### src/rtl/vga_vram_arbiter.sv
// Framebuffer RAM arbiter: bursts one display line into a ping-pong line buffer
// on each line_start, while reserving periodic slots for a pixel writer.
module vga_vram_arbiter #(
  parameter int H_ACTIVE = 800,
  parameter int V_ACTIVE = 600,
  parameter int DATA_W   = 12,
  parameter int ADDR_W   = 19,
  parameter int RD_LAT   = 1,
  parameter int WR_EVERY = 8
) (
  input  logic              MAX10_CLK1_50,
  input  logic              reset_n,
  input  logic              line_start,
  input  logic [9:0]        line_num,
  input  logic              wr_valid,
  input  logic [ADDR_W-1:0] wr_addr,
  input  logic [DATA_W-1:0] wr_data,
  output logic              wr_ready,
  output logic [ADDR_W-1:0] ram_addr,
  output logic              ram_we,
  output logic [DATA_W-1:0] ram_wdata,
  input  logic [DATA_W-1:0] ram_rdata,
  output logic              lb_we,
  output logic              lb_bank,
  output logic [9:0]        lb_addr,
  output logic [DATA_W-1:0] lb_wdata,
  output logic              fetch_busy,
  output logic              overrun,
  output logic              wr_err
);

  localparam int CYC_W = $clog2(WR_EVERY + 1);
  localparam logic [ADDR_W-1:0] PIX_LIMIT = ADDR_W'(H_ACTIVE * V_ACTIVE);
  localparam logic [9:0]        LINE_LIMIT = 10'(V_ACTIVE);
  localparam logic [9:0]        LAST_PIX   = 10'(H_ACTIVE - 1);
  localparam logic [CYC_W-1:0]  LAST_CYC   = CYC_W'(WR_EVERY - 1);

  typedef enum logic [1:0] {IDLE, FETCH, DRAIN} state_t;

  typedef struct packed {
    logic       valid;
    logic [9:0] pix;
  } rd_tag_t;

  state_t            state_q, state_d;
  logic [ADDR_W-1:0] base_q;
  logic [9:0]        pix_q;
  logic [CYC_W-1:0]  cyc_q;
  logic              bank_q;
  rd_tag_t           pipe_q [RD_LAT];

  logic start;
  logic rd_slot;
  logic wr_grant;
  logic drain_done;
  logic in_range;

  // Only the stages before the output matter: the last stage drains this cycle.
  always_comb begin
    drain_done = 1'b1;
    for (int i = 0; i < RD_LAT - 1; i++) begin
      if (pipe_q[i].valid) drain_done = 1'b0;
    end
  end

  // NOTE: every signal gets a default before the case so no path leaves it
  // unassigned; otherwise synthesis infers a latch.
  always_comb begin
    state_d  = state_q;
    start    = 1'b0;
    rd_slot  = 1'b0;
    wr_grant = 1'b0;
    overrun  = 1'b0;
    case (state_q)
      IDLE: begin
        if (line_start && line_num < LINE_LIMIT) begin
          start   = 1'b1;
          state_d = FETCH;
        end else begin
          wr_grant = wr_valid;
        end
      end
      FETCH: begin
        overrun = line_start;
        if (cyc_q == LAST_CYC && wr_valid) begin
          wr_grant = 1'b1;
        end else begin
          rd_slot = 1'b1;
          if (pix_q == LAST_PIX) state_d = DRAIN;
        end
      end
      DRAIN: begin
        overrun  = line_start;
        wr_grant = wr_valid;
        if (drain_done) state_d = IDLE;
      end
      default: state_d = IDLE;
    endcase

    // A cycle spent in reset never grants, reads or flags anything.
    if (!reset_n) begin
      start    = 1'b0;
      rd_slot  = 1'b0;
      wr_grant = 1'b0;
      overrun  = 1'b0;
    end

    in_range  = wr_addr < PIX_LIMIT;
    wr_ready  = wr_grant;
    ram_we    = wr_grant && in_range;
    wr_err    = wr_grant && !in_range;
    ram_wdata = wr_grant ? wr_data : '0;
    if (rd_slot)       ram_addr = base_q + ADDR_W'(pix_q);
    else if (wr_grant) ram_addr = wr_addr;
    else               ram_addr = '0;
  end

  // NOTE: sequential state uses non-blocking assignments so every register
  // samples the pre-edge values regardless of statement order.
  always_ff @(posedge MAX10_CLK1_50) begin
    if (!reset_n) state_q <= IDLE;
    else          state_q <= state_d;
  end

  always_ff @(posedge MAX10_CLK1_50) begin
    if (!reset_n) begin
      base_q <= '0;
      pix_q  <= '0;
      cyc_q  <= '0;
      bank_q <= 1'b0;
      // NOTE: the read-tag pipeline is a short register chain, not a RAM, so it
      // is reset; that guarantees no stale lb_we escapes after an aborted burst.
      for (int i = 0; i < RD_LAT; i++) pipe_q[i] <= '0;
    end else begin
      if (start) begin
        base_q <= ADDR_W'(line_num) * ADDR_W'(H_ACTIVE);
        pix_q  <= '0;
        cyc_q  <= '0;
        bank_q <= ~bank_q;
      end else if (state_q == FETCH) begin
        cyc_q <= (cyc_q == LAST_CYC) ? '0 : cyc_q + CYC_W'(1);
        if (rd_slot) pix_q <= pix_q + 10'd1;
      end
      pipe_q[0] <= '{valid: rd_slot, pix: pix_q};
      for (int i = 1; i < RD_LAT; i++) pipe_q[i] <= pipe_q[i-1];
    end
  end

  assign lb_we      = pipe_q[RD_LAT-1].valid;
  assign lb_addr    = pipe_q[RD_LAT-1].pix;
  assign lb_wdata   = lb_we ? ram_rdata : '0;
  assign lb_bank    = bank_q;
  assign fetch_busy = (state_q != IDLE);

endmodule
### config.mk
export PLATFORM = ihp-sg13g2
export DESIGN_NAME = vga_vram_arbiter
export DESIGN_NICKNAME = d
export VERILOG_FILES = /design/src/rtl/vga_vram_arbiter.sv
export SDC_FILE = /design/constraint.sdc
export NUM_CORES = 1
export LEC_CHECK = 0
export BUFFER_PORTS_ARGS = -buffer_cell sg13g2_buf_4
export CAP_MARGIN = 20
export CORE_MARGIN = 35
export CORE_UTILIZATION = 50
export CTS_CLUSTER_SIZE = 8
export DETAILED_ROUTE_END_ITERATION = 6
export PLACE_DENSITY = 0.75
export REMOVE_ABC_BUFFERS = 1
export SLEW_MARGIN = 20
export SYNTH_ARGS = -nofsm -noshare
export SYNTH_HDL_FRONTEND = slang
export SYNTH_SLANG_ARGS = --single-unit
### constraint.sdc
create_clock -name MAX10_CLK1_50 -period 3.5 [get_ports MAX10_CLK1_50]
set_input_delay 0 -clock MAX10_CLK1_50 [delete_from_list [all_inputs] [get_ports MAX10_CLK1_50]]
set_output_delay 0 -clock MAX10_CLK1_50 [all_outputs]
set_load 0.01 [all_outputs]
==> results of run 1 <==
power groups by stage:
| stage | registers [mW] | clock network [mW] | logic [mW] |
|---|---|---|---|
| 2_1_floorplan | 0.688 | 0 | 0.134 |
| 3_3_place_gp | 0.690 | 0 | 0.242 |
| 3_5_place_dp | 0.691 | 0 | 0.248 |
| 4_1_cts | 0.682 | 0.215 | 0.250 |
| 5_1_grt | 0.683 | 0.231 | 0.275 |
| 6_report | 0.682 | 0.210 | 0.250 |
worst max-delay path, delay by kind of cell (launching register included):
family	cells	cell delay, ns
buffers and inverters	6	0.91
and+or+nand+nor	5	0.89
DFF	1	0.21
area by class of cell:
| type | instances | area (um^2) | area share, % |
|---|---|---|---|
| clock inverters | 6 | 32.7 | 0.402 |
| multi-input cells | 355 | 3510 | 43.3 |
| clock buffers | 9 | 131 | 1.61 |
| repair buffers | 149 | 1940 | 23.9 |
| tie cells | 42 | 305 | 3.75 |
| inverters | 24 | 143 | 1.76 |
| flip-flops and latches | 42 | 2060 | 25.3 |
routing by layer:
layer | track usage, % | vias up | share of wire [%]
Metal2 | 14.0 | 1475 | 49
Metal5 | 0 | - | 0
Metal4 | 0 | 0 | 1.1
Metal3 | 11.2 | 64 | 49
Metal1 | - | 1814 | -
state kept, by name (all words and copies together), names as in the netlist:
name / cells
base_q: 14
state_q: 2
pipe_q: 11
lb_bank: 1
cyc_q: 4
pix_q: 10
worst paths after layout:
path / start / end / slack (ns) / cells after the start
worst max register to register: state_q[1] / cyc_q[1] / 1.75 / 7
worst min-delay path: line_start / state_q[0] / 0.14 / 5
worst min register to register: cyc_q[3] / cyc_q[3] / 0.28 / 2
worst max-delay path: state_q[1] / ram_wdata[8] / 1.26 / 11
logic make-up (layout without fill, tap and decap cells):
group | after synthesis | after routing | share of synthesized area (%)
multiplexers | 1 | 1 | 0.292
AO/OA/AOI/OAI | 91 | 91 | 14.3
AND/OR/NAND/NOR | 206 | 206 | 28.7
flip-flops | 42 | 42 | 33.1
XOR/XNOR | 57 | 57 | 13.3
buffers and inverters | 60 | 188 | 10.2
other | 1 | 42 | 0.117
placed cells by master, fill, tap and decap left out, types with 2 or more instances in the layout:
cell type	Yosys	routed
xnor2_1	42	42
nand4_1	5	5
a221oi_1	3	3
nand3b_1	3	3
nand2b_2	4	4
xor2_1	15	15
inv_4	2	2
nand3_1	11	11
nor3_1	11	11
nor2b_1	8	8
and4_1	3	3
buf_1	12	31
buf_4	6	125
o21ai_1	39	39
nand2b_1	10	10
a21o_1	2	2
nor3_2	2	2
nor2_1	45	45
a22oi_1	13	13
dlygate4sd3_1	0	2
dfrbpq_1	42	42
inv_1	21	27
nand2_1	54	54
tiehi	1	42
and2_1	40	40
a21oi_2	3	3
a21oi_1	31	31
or2_1	4	4
metrics by stage:
step	std cells	hold slack (ns)	total power, mW	utilization, %	setup slack, ns
CTS	627	0.131	1.15	68.9	1.26
floorplan	463	0.0707	0.823	-	1.40
detailed placement	610	0.188	0.938	67.3	1.44
global placement	610	0.188	0.932	67.3	1.51
global route	627	0.139	1.19	68.9	1.06
finish	627	0.139	1.14	68.9	1.26
repair_timing:
item / 4_1_cts / 5_1_grt
resized for setup: 0 / 0
endpoints found under the hold margin: 8 / 0
hold buffers: 2 / 0
==> flow_summary.json, run 1 <==
{
  "finalNetCount": 680,
  "cpMaxStageDelayCell": "nor3_1",
  "comb_power_share_pct": 21.9,
  "seqPwrFrac_pct": 59.7,
  "max-cap-violations": 0,
  "finish.instance_area_um2": 8120,
  "cp-end-kind": "output pin",
  "period_needed_ns": 2.24,
  "synth.area.top_cells": "dfrbpq_1 33%, xnor2_1 9.8%, nand2_1 6.3%",
  "hold_viol": 0,
  "dieArea_um2": 32900,
  "avgSynthCellArea_um2": 13.6,
  "grt_overflow_total": 0,
  "area_growth_pct": 30.8,
  "skew_ns": 0.00203,
  "via_per_inst": 5.35,
  "grtUsageTotal_pct": 6.24,
  "initial_core_util_pct": 52.7,
  "post_dp_cell_area_um2": 7930,
  "synth_top_cell_by_area": "dfrbpq_1",
  "max_freq_mhz": 447,
  "yosysMostFrequentCell": "nand2_1",
  "cpPeakStageDelay_ns": 0.39,
  "power_density_nw_per_um2": 141,
  "grt_pass1_wl_um": 23700,
  "yosysUniqueCellTypes": 38,
  "place_congestion": 0.651,
  "antenna_cells": 0,
  "hold_path.class": "input pin to register",
  "syn-cell-area_um2": 6210,
  "die_x_um": 181,
  "swShare_pct": 21.8,
  "grt_max_degree": 9,
  "clkTransAtPathRegs_ns": 0.04,
  "detail-route-antenna-nets": 0,
  "cp_cell_sequence": "or2_1 -> nor3_1 -> inv_1 -> nand2_1 -> nor2_2 -> buf_1 -> buf_1 -> buf_1 -> buf_1 -> and2_1 -> buf_4",
  "root_buffer": "buf_4",
  "p_leak_nw": 280,
  "hpwlAfterDp_um": 13700,
  "report.final.slew_viol_count": 0,
  "synthCells": 458,
  "switchingPower_uw": 249,
  "rsz0062_at_grt": "no",
  "wl_metal4_um": 182,
  "grt_pass1_vias": 3345,
  "period_share_pct": 63.9,
  "peakVddDrop_uv": 4970,
  "route.detailed.drc": 0,
  "synth_top_area_share_pct": 33.1,
  "yosys-top-cells-count": "54 x nand2_1, 45 x nor2_1, 42 x dfrbpq_1, 42 x xnor2_1, 40 x and2_1",
  "row_count": 28,
  "fanout_violations": 0,
  "ios": 117,
  "timing.setup.tns_ns": 0,
  "cp_data_required_time_ns": 3.50,
  "htree_levels": 3,
  "cts_tree": "done",
  "yosysSeqAreaShare_pct": 33.1,
  "wirelength_um": 15900,
  "fillerInstances": 623,
  "n_tap_cell": 0,
  "drt-wirelength-per-cell_um": 25.4,
  "max_slew_margin_pct": 81.5,
  "drive_gt1_share_pct": 22.5,
  "ys_ff_latch": 42,
  "portBuffers": 116,
  "synth_flop_cell": "dfrbpq_1",
  "critPathArrivalTime_ns": 2.24,
  "crit_path_start_kind": "register",
  "coreArea_um2": 11800,
  "yosys_warnings": 1,
  "drt-initial-drc-count": 142,
  "intPower_uw": 893,
  "crit_type": "register to output pin",
  "critPathMaxFanout": 8,
  "clockBufferDepth": 2,
  "setup_viol": 0,
  "dr.pass1.iters": 4,
  "vias": 3353,
  "antenna_found_initial": 0,
  "cts.sinks": 42,
  "cts_buffers": 9,
  "metal2_length_um": 7880,
  "cp_common_cell": "buf_1",
  "wl_metal3_um": 7860,
  "worst_slew_pin_slew_ns": 0.463,
  "clk_latency_ns": 0.22,
  "outcome": "finished clean",
  "cts_setup_buffers": 0,
  "clkPwrFrac_pct": 18.4,
  "die_h_um": 181
}
Power figures use the tool's default switching activity.
==> run 2, diff against run 1 <==
--- a/config.mk
+++ b/config.mk
@@ -5,13 +5,14 @@
 export SDC_FILE = /design/constraint.sdc
 export NUM_CORES = 1
 export LEC_CHECK = 0
+export ABC_AREA = 1
 export BUFFER_PORTS_ARGS = -buffer_cell sg13g2_buf_4
 export CAP_MARGIN = 20
 export CORE_MARGIN = 35
 export CORE_UTILIZATION = 50
 export CTS_CLUSTER_SIZE = 8
 export DETAILED_ROUTE_END_ITERATION = 6
-export PLACE_DENSITY = 0.75
+export PLACE_DENSITY = 0.77
 export REMOVE_ABC_BUFFERS = 1
 export SLEW_MARGIN = 20
 export SYNTH_ARGS = -nofsm -noshare
==> constraint.sdc (replaced) <==
create_clock -name MAX10_CLK1_50 -period 2.2 [get_ports MAX10_CLK1_50]
set_input_delay 0 -clock MAX10_CLK1_50 [delete_from_list [all_inputs] [get_ports MAX10_CLK1_50]]
set_output_delay 0 -clock MAX10_CLK1_50 [all_outputs]
set_load 0.01 [all_outputs]
==> flow_summary.json, run 2 <==
{
  "crit_path_start_kind": "register",
  "regToRegSetupSlack_ns": 0.29,
  "avgSynthCellArea_um2": 11.8,
  "synth.area.top_cells": "dfrbpq_1 37%, nand2_1 15%, inv_1 7.3%",
  "grt_pass1_wl_um": 22700,
  "drt-initial-drc-count": 198,
  "startpoint": "pix_q[6]",
  "cp_data_required_time_ns": 2.20,
  "place_congestion": 0.567,
  "yosysSeqAreaShare_pct": 36.5,
  "grtUsageTotal_pct": 6.49,
  "min_from": "reset_n",
  "post-place-ws_ns": 0.330,
  "comb_power_share_pct": 20.4,
  "drive_gt1_share_pct": 21.6,
  "ys_ff_latch": 42,
  "cp-end-kind": "output pin",
  "cts.sinks": 42,
  "p_leak_nw": 236,
  "seqPwrFrac_pct": 60.8,
  "period_needed_ns": 2.07,
  "synth_flop_cell": "dfrbpq_1",
  "root_buffer": "buf_4",
  "ff2ff_path_depth": 12,
  "post_dp_cell_area_um2": 7510,
  "clkPwrFrac_pct": 18.8,
  "wirelength_um": 15600,
  "grt_pass1_vias": 3325,
  "syn-cell-area_um2": 5630,
  "synth_top_cell_by_area": "dfrbpq_1",
  "finish.instance_area_um2": 7790,
  "regMostFlops": "base_q",
  "vias": 3404,
  "ios": 117,
  "clkTransAtPathRegs_ns": 0.05,
  "setup_viol": 0,
  "finalPower_mw": 1.79,
  "switchingPower_uw": 387,
  "hold_path.class": "input pin to register",
  "yosys_warnings": 1,
  "skew_ns": 0.00880,
  "cts_tree": "done",
  "detail-route-antenna-nets": 0,
  "die_h_um": 176,
  "final-seq-area_um2": 2060,
  "grt_max_degree": 9,
  "worst_slew_pin_slew_ns": 0.367,
  "hold_viol": 0,
  "dr.pass1.iters": 4,
  "via_per_inst": 5.17,
  "hpwlAfterDp_um": 13500,
  "portBuffers": 116,
  "yosysMostFrequentCell": "nand2_1",
  "drt-wirelength-per-cell_um": 23.8,
  "outcome": "finished clean",
  "finalNetCount": 711,
  "power_density_nw_per_um2": 230,
  "critPathMaxFanout": 4,
  "synthCells": 479,
  "final_core_util_pct": 71.9,
  "max_freq_mhz": 484,
  "period_share_pct": 93.9,
  "n_tap_cell": 0,
  "dieArea_um2": 31000,
  "intPower_mw": 1.41,
  "report.final.slew_viol_count": 0,
  "route.detailed.drc": 0,
  "whs_ns": 0.00945,
  "fin_cells": 658,
  "final_common_cell": "buf_4",
  "hold_depth": 3,
  "rsz0062_at_grt": "yes",
  "synth_top_area_share_pct": 36.5,
  "r2r-end": "pix_q[9]",
  "grt_overflow_total": 0,
  "die_x_um": 176,
  "mostFrequentLayoutCells": "125 x buf_4, 115 x nand2_1, 82 x inv_1",
  "area_growth_pct": 38.3,
  "coreArea_um2": 10800,
  "clk_latency_ns": 0.23,
  "max-cap-violations": 0,
  "clockBufferDepth": 2,
  "fillerInstances": 572,
  "multi_input_area_um2": 2940,
  "fanout_violations": 0,
  "antenna_found_initial": 0,
  "yosysUniqueCellTypes": 27,
  "critPathArrivalTime_ns": 2.07,
  "initial_core_util_pct": 52.0,
  "crit_type": "register to output pin",
  "layout_setup_ws_ns": 0.133,
  "row_count": 27,
  "min_to": "state_q[1]",
  "antenna_cells": 0,
  "cts_buffers": 9,
  "max_slew_margin_pct": 85.4,
  "largest_register_ffs": 14,
  "timing.setup.tns_ns": 0,
  "swShare_pct": 21.6,
  "peakVddDrop_uv": 7030,
  "htree_levels": 3,
  "r2r_start": "state_q[0]",
  "reg.largest.list": "base_q x14, pipe_q x11, pix_q x10",
  "dp_cells": 629,
  "yosys-top-cells-count": "115 x nand2_1, 76 x inv_1, 42 x dfrbpq_1"
}
## run 2: power by group through the flow
stage / Sequential [mW] / Clock, mW / Combinational (mW)
finish: 1.09 / 0.337 / 0.367
global route: 1.09 / 0.371 / 0.410
CTS: 1.09 / 0.345 / 0.367
detailed placement: 1.10 / 0 / 0.364
global placement: 1.10 / 0 / 0.356
floorplan: 1.10 / 0 / 0.195
## run 2: layout make-up
| class | count | area share, % |
|---|---|---|
| multi-input combinational | 338 | 37.7 |
| sequential | 42 | 26.5 |
| timing repair buffer | 142 | 24.2 |
| inverter | 79 | 5.59 |
| tie | 42 | 3.91 |
| clock buffer | 9 | 1.68 |
| clock inverter | 6 | 0.419 |
## run 2: logic make-up (layout without fill, tap and decap cells)
kind of cell / after synthesis / after routing / share of synthesized area, %
flops: 42 / 42 / 36.5
compound gates: 67 / 67 / 11.0
other cells: 1 / 42 / 0.129
buf+inv: 98 / 236 / 11.2
xor+xnor: 19 / 19 / 4.90
simple gates: 252 / 252 / 36.3
## run 2: worst max-delay path by stage
stage / endpoint / cells after the start
after floorplan: pix_q[9] / 12
after global placement: ram_addr[18] / 16
after detailed placement: pix_q[9] / 12
after global routing: ram_addr[18] / 17
after CTS: ram_addr[17] / 16
final: ram_addr[17] / 17
## run 2: what timing repair did
item                                    4_1_cts  5_1_grt
gates resized for setup                       0        3
setup buffers                                 0       13
endpoints found under the hold margin         1        0
endpoints found under the setup margin        0        4
hold buffers                                  1        0
## run 2: metal layers
layer	GRT usage [%]	routed length, um	share of wire, %	vias up
Metal1	-	-	-	1833
Metal2	17.0	8790	56	1493
Metal3	9.65	6430	41	78
Metal4	0.0706	407	2.6	0
Metal5	0	0	0	-
## run 2: critical path, stage by stage, from the launching register on
cell and delay [ns]:
dfrbpq_2 0.21, xor2_1 0.14, nand2_2 0.07, o21ai_1 0.07, nand2_2 0.07, o21ai_1 0.07, nand2_2 0.09, o21ai_1 0.10
nand2_2 0.11, nand2_2 0.05, nand4_1 0.09, buf_2 0.12, nor3_2 0.15, nand4_1 0.18, buf_1 0.10, nand2_1 0.03
o21ai_1 0.08, buf_4 0.10
==> run 3, diff against run 2 <==
--- a/config.mk
+++ b/config.mk
@@ -6,6 +6,7 @@
 export NUM_CORES = 1
 export LEC_CHECK = 0
 export ABC_AREA = 1
+export ABC_CLOCK_PERIOD_IN_PS = 2200
 export BUFFER_PORTS_ARGS = -buffer_cell sg13g2_buf_4
 export CAP_MARGIN = 20
 export CORE_MARGIN = 35
==> constraint.sdc (replaced) <==
create_clock -name MAX10_CLK1_50 -period 2.2 [get_ports MAX10_CLK1_50]
set_input_delay 0.44 -clock MAX10_CLK1_50 [delete_from_list [all_inputs] [get_ports MAX10_CLK1_50]]
set_output_delay 0.44 -clock MAX10_CLK1_50 [all_outputs]
set_load 0.01 [all_outputs]
==> flow_summary.json, run 3 (same netlist as run 2, synthesis figures left out) <==
{
  "outcome": "complete, but fails checks",
  "failed_checks": "setup timing",
  "hold_path.class": "register to register",
  "dr.pass1.iters": 4,
  "period_share_pct": 110,
  "regToRegSetupSlack_ns": 0.41,
  "peakVddDrop_uv": 4070,
  "hold_viol": 0,
  "final-seq-area_um2": 2060,
  "row_count": 27,
  "rsz0062_at_grt": "yes",
  "grtUsageTotal_pct": 6.85,
  "place_congestion": 0.557,
  "setup_viol": 8,
  "intPower_mw": 1.41,
  "r2r_start": "state_q[0]",
  "n_tap_cell": 0,
  "detail-route-antenna-nets": 0,
  "min_from": "cyc_q[3]",
  "layout_setup_ws_ns": -0.227,
  "grt_max_degree": 9,
  "clkPwrFrac_pct": 18.5,
  "drive_gt1_share_pct": 22.2,
  "grt_pass1_vias": 3548,
  "grt_pass1_wl_um": 24000,
  "htree_levels": 3,
  "max_freq_mhz": 412,
  "final_common_cell": "buf_4",
  "coreArea_um2": 10800,
  "drt-wirelength-per-cell_um": 23.1,
  "comb_power_share_pct": 20.8,
  "min_to": "cyc_q[3]",
  "holdBufCountCts": 0,
  "period_needed_ns": 2.43,
  "post-place-ws_ns": -0.0168,
  "crit_path_start_kind": "register",
  "die_h_um": 176,
  "ios": 117,
  "cp-end-kind": "output pin",
  "max-cap-violations": 0,
  "area_growth_pct": 44.3,
  "via_per_inst": 5.15,
  "finalNetCount": 751,
  "drt-initial-drc-count": 188,
  "crit_type": "register to output pin",
  "route.detailed.drc": 0,
  "largest_register_ffs": 14,
  "max_slew_margin_pct": 89.0,
  "die_x_um": 176,
  "cts.sinks": 42,
  "swShare_pct": 21.5,
  "wirelength_um": 16100,
  "p_leak_nw": 222,
  "skew_ns": 0.00539,
  "clk_latency_ns": 0.22,
  "cts_buffers": 9,
  "antenna_cells": 0,
  "mostFrequentLayoutCells": "125 x buf_4, 111 x nand2_1, 80 x inv_1",
  "vias": 3598,
  "antenna_found_initial": 0,
  "grt_overflow_total": 0,
  "critPathMaxFanout": 3,
  "power_density_nw_per_um2": 221,
  "regMostFlops": "base_q",
  "ff2ff_path_depth": 12,
  "initial_core_util_pct": 52.0,
  "critPathArrivalTime_ns": 1.99,
  "report.final.slew_viol_count": 0,
  "clockBufferDepth": 2,
  "cts_tree": "done",
  "dieArea_um2": 31000,
  "fillerInstances": 532,
  "cp_data_required_time_ns": 1.76,
  "hpwlAfterDp_um": 13300,
  "worst_slew_pin_slew_ns": 0.275,
  "portBuffers": 116,
  "final_core_util_pct": 75.1,
  "r2r-end": "pix_q[9]",
  "fanout_violations": 0,
  "clkTransAtPathRegs_ns": 0.04,
  "reg.largest.list": "base_q x14, pipe_q x11, pix_q x10",
  "root_buffer": "buf_4",
  "multi_input_area_um2": 2960,
  "seqPwrFrac_pct": 60.6,
  "hold_depth": 1,
  "switchingPower_uw": 388
}
==> run 3: cell count changes in the layout (fill, tap and decap cells not counted), sizes merged <==
cell / before / now
buf: 150 / 191
dlygate4sd3: 1 / 0
==> run 3: power by group through the flow <==
stage	logic, mW	clock network (mW)	registers, mW
floorplan	0.195	0	1.10
global placement	0.361	0	1.10
detailed placement	0.367	0	1.10
CTS	0.371	0.349	1.09
global route	0.418	0.378	1.09
finish	0.375	0.333	1.09
==> run 3: layout make-up <==
type                    count  share of cell area [%]
flip-flops and latches     42                    25.3
inverters                  79                    5.49
clock inverters             6                   0.402
repair buffers            182                    27.0
tie cells                  42                    3.75
clock buffers               9                    1.61
multi-input cells         338                    36.4
==> run 3: how the worst max path moves through the flow <==
stage | start | endpoint | slack, ns | cells after the start
finish | base_q[6] | ram_addr[18] | -0.23 | 18
global route | pix_q[6] | ram_addr[17] | -0.44 | 17
CTS | pix_q[6] | ram_addr[17] | -0.13 | 16
detailed placement | line_num[6] | ram_wdata[5] | -0.02 | 12
global placement | line_num[6] | ram_addr[9] | 0.04 | 13
floorplan | reset_n | pix_q[9] | 0.17 | 10
==> run 3: routing by layer <==
metal / up-vias / track usage [%] / wire length [um]
Metal2: 1571 / 17.7 / 8920
Metal1: 1913 / - / -
Metal3: 105 / 10.3 / 6660
Metal4: 9 / 0.254 / 476
Metal5: - / 0 / 71
==> run 3: metrics by stage <==
stage                     power, mW  setup TNS (ns)  hold slack (ns)  std cells  area [um^2]
after floorplan                1.30               0            0.255        501         5740
after global placement         1.46               0            0.269        639         7580
after detailed placement       1.47         -0.0671            0.269        639         7580
after CTS                      1.81          -0.751            0.283        699         8090
after global routing           1.89           -3.19            0.294        698         8130
final                          1.80           -1.23            0.280        698         8130
==> run 3: timing repair <==
item                                    in CTS  in global routing
setup buffers                               46                  8
resized for setup                            5                 11
endpoints found under the setup margin      16                 28
hold endpoints to repair                     0                  0
pin swaps                                   12                 10
==> run 3: worst max-delay path, stage by stage (launching register included) <==
cell      delay (ns)
dfrbpq_1        0.19
xor2_1          0.17
nand2_2         0.08
o21ai_1         0.08
nand2_2         0.07
o21ai_1         0.07
nand2_2         0.07
o21ai_1         0.08
nand2_2         0.10
nand2_2         0.04
nand4_1         0.14
nor3_2          0.12
buf_2           0.12
nand2_2         0.07
nor2_2          0.08
nand3_1         0.08
nand3_1         0.06
nand2_1         0.06
buf_4           0.08
